<file path="src/rtl/sync_fifo_param.sv">
// rtl/sync_fifo_param.sv - parameterised single-clock FIFO with thresholds and sticky error flags
// Define SYNC_FIFO_FWFT_EN for first-word-fall-through reads; default is registered reads.
module sync_fifo_param #(
    parameter int DATA_WIDTH    = 8,
    parameter int ADDR_WIDTH    = 4,
    parameter int AFULL_THRESH  = 12,
    parameter int AEMPTY_THRESH = 2
) (
    input  logic                  clk,
    input  logic                  rst,
    input  logic                  wr_en,
    input  logic [DATA_WIDTH-1:0] wr_data,
    input  logic                  rd_en,
    output logic [DATA_WIDTH-1:0] rd_data,
    output logic                  rd_valid,
    output logic                  full,
    output logic                  empty,
    output logic                  almost_full,
    output logic                  almost_empty,
    output logic [ADDR_WIDTH:0]   fill_count,
    output logic                  overflow,
    output logic                  underflow
);

    localparam int DEPTH = 1 << ADDR_WIDTH;
    localparam logic [ADDR_WIDTH:0] DEPTH_CNT = (ADDR_WIDTH+1)'(DEPTH);
    localparam logic [ADDR_WIDTH:0] AF_CNT    = (ADDR_WIDTH+1)'(AFULL_THRESH);
    localparam logic [ADDR_WIDTH:0] AE_CNT    = (ADDR_WIDTH+1)'(AEMPTY_THRESH);

    logic [DATA_WIDTH-1:0] mem [DEPTH];
    logic [ADDR_WIDTH-1:0] wr_ptr;
    logic [ADDR_WIDTH-1:0] rd_ptr;
    logic                  push_acc;
    logic                  pop_acc;

    // A push into a full FIFO is legal only when the head is leaving on the same edge.
    assign push_acc = wr_en & (~full | rd_en);
    assign pop_acc  = rd_en & ~empty;

    assign full         = (fill_count == DEPTH_CNT);
    assign empty        = (fill_count == '0);
    assign almost_full  = (fill_count >= AF_CNT);
    assign almost_empty = (fill_count <= AE_CNT);

    always_ff @(posedge clk) begin
        if (push_acc && !rst) begin
            mem[wr_ptr] <= wr_data;
        end
    end

    always_ff @(posedge clk) begin
        if (rst) begin
            wr_ptr     <= '0;
            rd_ptr     <= '0;
            fill_count <= '0;
            overflow   <= 1'b0;
            underflow  <= 1'b0;
        end else begin
            if (push_acc) begin
                wr_ptr <= wr_ptr + 1'b1;
            end
            if (pop_acc) begin
                rd_ptr <= rd_ptr + 1'b1;
            end
            fill_count <= fill_count + (ADDR_WIDTH+1)'(push_acc) - (ADDR_WIDTH+1)'(pop_acc);
            if (wr_en && full && !rd_en) begin
                overflow <= 1'b1;
            end
            if (rd_en && empty) begin
                underflow <= 1'b1;
            end
        end
    end

`ifdef SYNC_FIFO_FWFT_EN
    assign rd_data  = mem[rd_ptr];
    assign rd_valid = ~empty;
`else
    always_ff @(posedge clk) begin
        if (rst) begin
            rd_data  <= '0;
            rd_valid <= 1'b0;
        end else begin
            rd_valid <= pop_acc;
            if (pop_acc) begin
                rd_data <= mem[rd_ptr];
            end
        end
    end
`endif

endmodule

</file>
<file path="config.mk">
export PLATFORM = asap7
export DESIGN_NAME = sync_fifo_param
export DESIGN_NICKNAME = d
export VERILOG_FILES = /design/src/rtl/sync_fifo_param.sv
export SDC_FILE = /design/constraint.sdc
export NUM_CORES = 1
export LEC_CHECK = 0
export ABC_AREA = 1
export BUFFER_PORTS_ARGS = -buffer_cell BUFx2_ASAP7_75t_R
export CAP_MARGIN = 20
export CORE_MARGIN = 1.2
export CORE_UTILIZATION = 57
export CORNER = TC
export DETAILED_ROUTE_END_ITERATION = 6
export PLACE_DENSITY = 0.79
export RECOVER_POWER = 100
export SYNTH_ARGS = -nofsm -noshare
export SYNTH_HDL_FRONTEND = slang
export SYNTH_SLANG_ARGS = --single-unit
</file>
<file path="constraint.sdc">
# times in ps, capacitances in fF
create_clock -name clk -period 417 [get_ports clk]
set_input_delay 125.1 -clock clk [delete_from_list [all_inputs] [get_ports clk]]
set_output_delay 125.1 -clock clk [all_outputs]
set_load 0.5 [all_outputs]
</file>
==> results of run 1 <==
==> worst max-delay path: cells and delay by family, from the launching register on <==
kind | cells | cell delay, ps
AND/OR/NAND/NOR | 3 | 87
flip-flops | 1 | 70
buffers and inverters | 1 | 19
==> final timing paths <==
check,startpoint,endpoint,slack (ps),cells past startpoint
max,fill_count[2],empty,29,4
min,mem[11][7],mem[11][7],63,2
max reg2reg,fill_count[2],mem[8][7],35,8
min reg2reg,mem[11][7],mem[11][7],63,2
==> layout make-up <==
| cell class | count | area (sq um) |
|---|---|---|
| clock buffer | 27 | 5.13 |
| clock inverter | 4 | 0.292 |
| fill | 1154 | 86.8 |
| inverter | 141 | 6.18 |
| multi-input combinational | 653 | 71.6 |
| sequential | 152 | 44.3 |
| tap | 110 | 3.21 |
| timing repair buffer | 63 | 5.39 |
==> sequential cells by signal, indices dropped and copies added, names as in the netlist <==
signal      flops
underflow       1
rd_data         8
rd_valid        1
rd_ptr          4
wr_ptr          4
fill_count      5
overflow        1
mem           128
==> routing by layer <==
layer	wire, um	part of all wire	up-vias
M2	1000	0.39	4719
M3	1270	0.50	451
M7	0	0	-
M1	-	-	3340
M5	27	0.011	0
M6	0	0	0
M4	263	0.10	30
==> power by group through the flow <==
stage / clock, uW / sequential, uW / combinational, uW
3_5_place_dp: 0 / 646 / 629
4_1_cts: 421 / 632 / 631
5_1_grt: 436 / 635 / 661
6_report: 421 / 630 / 630
3_3_place_gp: 0 / 645 / 624
2_1_floorplan: 0 / 638 / 543
==> stage by stage <==
| stage | setup WS [ps] | std cells | total power [uW] |
|---|---|---|---|
| finish | 29.0 | 1150 | 1680 |
| CTS | 29.5 | 1150 | 1680 |
| global route | 17.0 | 1150 | 1730 |
| global placement | 24.7 | 1119 | 1270 |
| floorplan | 7.27 | 1033 | 1180 |
| detailed placement | 20.5 | 1119 | 1270 |
==> synthesized netlist by cell type <==
library cell  number
DFFHQNx1         152
AO21x1           149
INVx1            139
AOI21x1          136
NOR2x1           131
NOR3x1            99
BUFx2             59
OAI21x1           44
OA21x2            30
NAND2x1           28
AND2x2            10
BUFx3             10
BUFx6f             9
AND3x1             6
BUFx4f             6
NOR2x2             6
BUFx4              3
NAND3x2            3
XOR2x2             3
INVx2              2
NAND2x2            2
OR3x1              2
AOI211x1           1
FAx1               1
NOR3x2             1
OA211x2            1
==> layout by cell type (no fill, tap or decap), types with 8 or more instances in the layout <==
| master | Yosys | final |
|---|---|---|
| NOR2x1 | 131 | 131 |
| AOI21x1 | 136 | 136 |
| DFFHQNx1 | 152 | 151 |
| AND2x2 | 10 | 10 |
| NAND2x1 | 28 | 28 |
| BUFx3 | 10 | 15 |
| BUFx6f | 9 | 8 |
| NOR3x1 | 99 | 99 |
| BUFx2 | 59 | 43 |
| INVx1 | 139 | 140 |
| BUFx10 | 0 | 17 |
| OAI21x1 | 44 | 44 |
| AO21x1 | 149 | 149 |
| OA21x2 | 30 | 30 |
==> logic make-up after synthesis <==
group / synth area share
adders and majority gates: 0.00157
AOI/OAI and AO/OA: 0.288
and+or+nand+nor: 0.260
DFF: 0.342
xor gates and xnor gates: 0.00371
buffers and inverters: 0.105
==> impl_metrics.toml, run 1 <==
[status]
status = "finished with violations"
violations = "max-slew violations"

[final_layout]
diodes = 0
drive_gt1_frac = 0.145
final_core_util = 0.611
finalInstanceArea_sq_um = 136
syn_to_final_growth_pct = 4.93
nets = 1041

[clocking]
cts_tree = "built"
clockBufferDepth = 2
cts_inserted_buffers = 17
post_cts.repair.setup_buffers = 0
cts_root_buf = "BUFx4"
cts_hold_buf = 0
insertion_delay_ps = 86
cts_resized = 0
clk_pin_slew_worst_paths_ps = 17
h-tree-depth = 4
clkSinkCount = 152

[detailed_routing]
drtIter0Drc = 178
routed_wl_um = 2560
vias = 8540
routedWlPerCell_um = 2.23
drc = 0
firstDrtPassIters = 3
ant_nets = 0
vias_per_cell = 7.43

[sta]
fmax_mhz = 2580
tightest_slew_ps = 342
grt_setup_unrepaired = "no"
fin_crit_sh = 0.931
setup_violations = 0
slew-limit-headroom = -0.0682
tns_ps = 0
whs_ps = 62.8
final_hold_viol_count = 0
min_period_ps = 388
slew_viol_final = 35
skew_ps = 6.03

[setup_path]
worstPathCellList = "NAND2x2, NOR2x1, AND2x2, BUFx2"
required_ps = 292
critPathLaunchType = "flop"
end_kind = "output pin"
critical_path_arrival_ps = 263
max_stage_delay_ps = 70
path_max_fanout = 4
criticalPathCategory = "reg2out"
critPathSlowestCell = "DFFHQNx1"

[place]
io_buffers = 31
hpwl_um = 1680
place.gp.congestion = 0.568
place_area_sq_um = 131

[power_and_ir_drop]
max-vdd-ir-drop_mv = 5.97
power-per-cell-area_mw_per_mm2 = 12300
cellLeakagePower_uw = 0.113
p_int_uw = 1110
pwr-share-comb = 0.375
pwr-share-seq = 0.375
switching_share = 0.341
p_sw_uw = 574
clkPwrFrac = 0.250

[synthesis]
netlist_area_sq_um = 130
synth_fp_nets = 1046
avgSynthCellArea_sq_um = 0.126
ys_seq_elements = 152
seq_area_frac_synth = 0.342
yosysWarnings = 1
yosysUniqueCellTypes = 26
synth_top_area_cell = "DFFHQNx1"
synthCells = 1033
synth_area_leaders = "DFFHQNx1 (34%), NOR3x1 (12%), AOI21x1 (12%)"
synth_top_area_share = 0.342

[die]
die_y_um = 17.5
die_area_sq_um = 306
ioPinCount = 32
num_rows = 55
initial_core_util = 0.582
fp.dieW_um = 17.5
core_sq_um = 223

[grt]
grt_util_m3 = 0.211
track_usage = 0.105
grt-ovfl-total = 0
grt_max_degree = 91
grt_pass1_wl_um = 4100
grt-busiest-layer = "M2"
grt_pass1_vias = 7841
use_m4 = 0.0259
use_m2 = 0.255

[worst_hold_path]
hp-class = "reg2reg"

[job]
max-cap-violations = 0
Note: power is estimated with default switching activity, not from simulation.
==> run 2: changes to the inputs <==
Settings changed: RECOVER_POWER 100 to unset, REMOVE_ABC_BUFFERS set to 1.
==> run 2 against run 1 <==
Against the previous run:
- the flow now finishes without violations
- count of clock-buffer cells in the layout rose by 2
- register-to-register slack improved by 29 ps
- worst hold slack improved by 0.12 ps
- maximum frequency barely moved
- global-route usage barely moved
- flip-flop and latch count did not move
- combinational power fell by 1%
- critical path depth did not move
- total power fell by 0.16%
- die area did not move
- highest routed layer unchanged
==> impl_metrics.toml, run 2 (synthesis results as in run 1) <==
[final_layout]
top_regs = "mem: 128 flops, rd_data: 8 flops, fill_count: 5 flops"
nets = 1043
diodes = 0
finalNonFillerCells = 1153
final_cell_mix = "DFFHQNx1 (151), AO21x1 (149), INVx1 (139)"
final_common_cell = "DFFHQNx1"
regMostFlops = "mem"
drive_gt1_frac = 0.150
largest_reg_flops = 128
syn_to_final_growth_pct = 5.45
final_core_util = 0.614

[sta]
final_hold_viol_count = 0
setup_violations = 0
grt_setup_unrepaired = "no"
slew-limit-headroom = 0.545
fmax_mhz = 2580
slew_viol_final = 0
skew_ps = 5.39
whs_ps = 63.0
fin_crit_sh = 0.931
layout_setup_ws_ps = 28.8
tightest_slew_ps = 146
min_period_ps = 388

[setup_path]
end_kind = "output pin"
required_ps = 292
worstRegToRegCells = 9
path_max_fanout = 4
criticalPathCategory = "reg2out"
critical_path_arrival_ps = 263
critPathLaunchType = "flop"

[detailed_routing]
ant_nets = 0
routed_wl_um = 2570
drtIter0Drc = 127
vias = 8593
routedWlPerCell_um = 2.23
firstDrtPassIters = 4
drt-m2-wl_um = 1000
vias_per_cell = 7.45
wl_m4_um = 240
m3_wirelength_um = 1280
drc = 0

[clocking]
clkSinkCount = 152
cts_root_buf = "BUFx4"
cts_resized = 0
clockBufferDepth = 2
clk_pin_slew_worst_paths_ps = 15
cts_hold_buf = 0
cts_tree = "built"
insertion_delay_ps = 85
cts_inserted_buffers = 17
post_cts.repair.setup_buffers = 0
h-tree-depth = 4

[grt]
grt-ovfl-total = 0
grt_max_degree = 91
grt_pass1_vias = 7805
track_usage = 0.105
grt_pass1_wl_um = 4070

[place]
dpl_worst_slack_ps = 20.9
io_buffers = 31
place.gp.congestion = 0.583
hpwl_um = 1650
dp_cells = 1121

[die]
fp.dieW_um = 17.5
initial_core_util = 0.582
num_rows = 55
ioPinCount = 32
die_y_um = 17.5
core_sq_um = 223
die_area_sq_um = 306

[power_and_ir_drop]
max-vdd-ir-drop_mv = 5.63
power-per-cell-area_mw_per_mm2 = 12300
finalPower_uw = 1680
cellLeakagePower_uw = 0.114

[worst_hold_path]
holdPathStages = 2
hp-class = "reg2reg"

[job]
max-cap-violations = 0

[status]
status = "complete, no violations"
[run 2: layout make-up]
type | count | area, sq um
well taps | 110 | 3.21
clock buffers | 29 | 5.31
flip-flops and latches | 152 | 44.3
multi-input cells | 653 | 71.8
fillers | 1141 | 86.1
clock inverters | 3 | 0.219
inverters | 141 | 6.20
repair buffers | 65 | 5.82
[run 2: through the flow]
step	area (sq um)	setup TNS, ps
after global routing	137	0
after global placement	131	0
after detailed placement	131	0
after CTS	137	0
after floorplan	122	-3021
final	137	0
[run 2: critical path, cell delays in order (launching register included)]
cell and delay (ps):
DFFHQNx1 71, NAND2x2 32, NOR2x1 28, AND2x2 28, BUFx2 19
[run 2: final timing paths]
path	slack, ps	startpoint	to
setup / recovery	29	fill_count[2]	empty
hold / removal	63	mem[3][0]	mem[3][0]
setup reg to reg	64	fill_count[2]	mem[8][2]
hold reg to reg	63	mem[3][0]	mem[3][0]
[run 2: report_power, final]
group	switching (uW)	total (uW)	internal, uW	leakage, uW
Combinational	350	621	271	0.0727
Sequential	51.4	632	581	0.0337
Clock	167	425	258	0.00796
[run 2: metal layers]
metal / GRT usage / up-vias / part of all wire
M1: - / 3346 / -
M2: 0.253 / 4717 / 0.39
M3: 0.216 / 480 / 0.50
M4: 0.0194 / 50 / 0.093
M5: 0.0216 / 0 / 0.019
M6: 0 / 0 / 0
M7: 0 / - / 0
==> run 3: changes to the inputs <==
Settings changed: PLACE_DENSITY 0.79 to unset, PLACE_DENSITY_LB_ADDON set to 0.25, SETUP_SLACK_MARGIN set to 30.0.
==> run 3 against run 2 <==
Against the previous run:
- count of clock-buffer cells in the layout is the same
- sequential share of layout area is 0.21 points lower
- maximum frequency rose by 3.2%
- via count is 2.3% higher
- register-to-register slack better by 2 ps
- setup slack improved by 12 ps
- total power grew 0.95%
- sequential power is essentially flat
- worst hold slack better by 0.26 ps
- flip-flop and latch count unchanged
- critical path type unchanged
==> impl_metrics.toml, run 3 (synthesis results as in run 1) <==
[status]
status = "complete, no violations"

[die]
ioPinCount = 32
num_rows = 55
fp.dieW_um = 17.5
die_y_um = 17.5
core_sq_um = 223
die_area_sq_um = 306
initial_core_util = 0.582

[detailed_routing]
routedWlPerCell_um = 2.28
ant_nets = 0
vias_per_cell = 7.54
vias = 8787
routed_wl_um = 2650
drc = 0
drtIter0Drc = 165
firstDrtPassIters = 4

[grt]
grt-ovfl-total = 0
use_m2 = 0.257
use_m4 = 0.0175
grt_pass1_wl_um = 4140
track_usage = 0.108
grt_max_degree = 91
grt-busiest-layer = "M2"
grt_util_m3 = 0.225
grt_pass1_vias = 7809

[setup_path]
worstRegToRegCells = 12
r2r-end = "fill_count[4]"
path_max_fanout = 4
criticalPathCategory = "reg2out"
cp-endpoint = "empty"
r2r-start = "fill_count[2]"
critical_path_arrival_ps = 251
critPathLaunchType = "flop"
startpoint = "fill_count[3]"
rrSetupSlack_ps = 66
end_kind = "output pin"
required_ps = 292

[final_layout]
largest_reg_flops = 128
final_common_cell = "DFFHQNx1"
diodes = 0
regMostFlops = "mem"
finalInstanceArea_sq_um = 138
final_cell_mix = "DFFHQNx1 (150), AO21x1 (149), INVx1 (139)"
fill_cells = 1199
nets = 1056
drive_gt1_frac = 0.161
syn_to_final_growth_pct = 6.16
top_regs = "mem: 128 flops, rd_data: 8 flops, fill_count: 5 flops"

[place]
place.gp.congestion = 0.568
io_buffers = 31
place_area_sq_um = 132
hpwl_um = 1720

[sta]
skew_ps = 4.93
tightest_slew_ps = 165
grt_setup_unrepaired = "no"
slew_viol_final = 0
slew-limit-headroom = 0.485
fin_crit_sh = 0.902
setup_violations = 0
tns_ps = 0
min_period_ps = 376
fmax_mhz = 2660
final_hold_viol_count = 0

[clocking]
h-tree-depth = 4
cts_inserted_buffers = 17
insertion_delay_ps = 84
clkSinkCount = 152
cts_root_buf = "BUFx4"
cts_tree = "built"
clockBufferDepth = 2
clk_pin_slew_worst_paths_ps = 16

[job]
max-cap-violations = 0

[worst_hold_path]
min_from = "mem[7][2]"
hp-class = "reg2reg"

[power_and_ir_drop]
power-per-cell-area_mw_per_mm2 = 12300
max-vdd-ir-drop_mv = 4.55
cellLeakagePower_uw = 0.116
run 3: cell types whose count changed in the layout (fill, tap and decap cells not counted), sizes merged:
cell	delta
BUF	+13
run 3: through the flow:
| stage | utilization | worst slack [ps] | hold slack (ps) | power [uW] | cells |
|---|---|---|---|---|---|
| 2_1_floorplan | - | -294 | 61.1 | 1160 | 946 |
| 4_1_cts | 0.616 | 31.0 | 63.1 | 1680 | 1160 |
| 3_5_place_dp | 0.590 | 6.73 | 63.1 | 1270 | 1126 |
| 3_3_place_gp | 0.590 | 13.3 | 62.0 | 1260 | 1126 |
| 6_report | 0.618 | 40.7 | 63.2 | 1690 | 1166 |
| 5_1_grt | 0.618 | 30.4 | 64.9 | 1740 | 1166 |
run 3: report_power, final:
| group | total (uW) | internal, uW | switching [uW] |
|---|---|---|---|
| logic | 638 | 284 | 354 |
| clock network | 426 | 258 | 168 |
| registers | 630 | 581 | 48.8 |
run 3: worst max-delay path, stage by stage (launching register included):
cell and delay, ps:
DFFHQNx2 72, NAND2x2 24, NOR2x1 24, AND2x2 27, BUFx2 19
run 3: how the worst min path moves through the flow:
stage | endpoint | depth (start not counted)
floorplan | mem[11][0] | 2
global placement | mem[7][2] | 2
detailed placement | mem[7][2] | 2
CTS | mem[7][2] | 2
global route | mem[7][3] | 2
finish | mem[7][2] | 2
run 3: layout make-up:
type	count	area, sq um	share of cell area
tap	110	3.21	0.0233
inverter	141	6.20	0.0450
sequential	152	44.4	0.322
multi-input combinational	653	71.8	0.521
clock inverter	3	0.219	0.00159
timing repair buffer	78	6.72	0.0488
clock buffer	29	5.31	0.0385
run 3: repair_timing:
| item | in CTS | in global routing |
|---|---|---|
| endpoints found under the setup margin | 1 | 1 |
| resized for setup | 1 | 0 |
| hold buffers | 0 | 0 |
| pin swaps | 0 | 1 |
| setup buffers | 2 | 6 |
| gates cloned | 0 | 0 |
run 3: per-layer routing:
metal | up-vias | wire length [um]
M4 | 50 | 222
M3 | 464 | 1360
M2 | 4902 | 1030
M6 | 0 | 0
M1 | 3371 | -
M5 | 0 | 47
M7 | - | 0
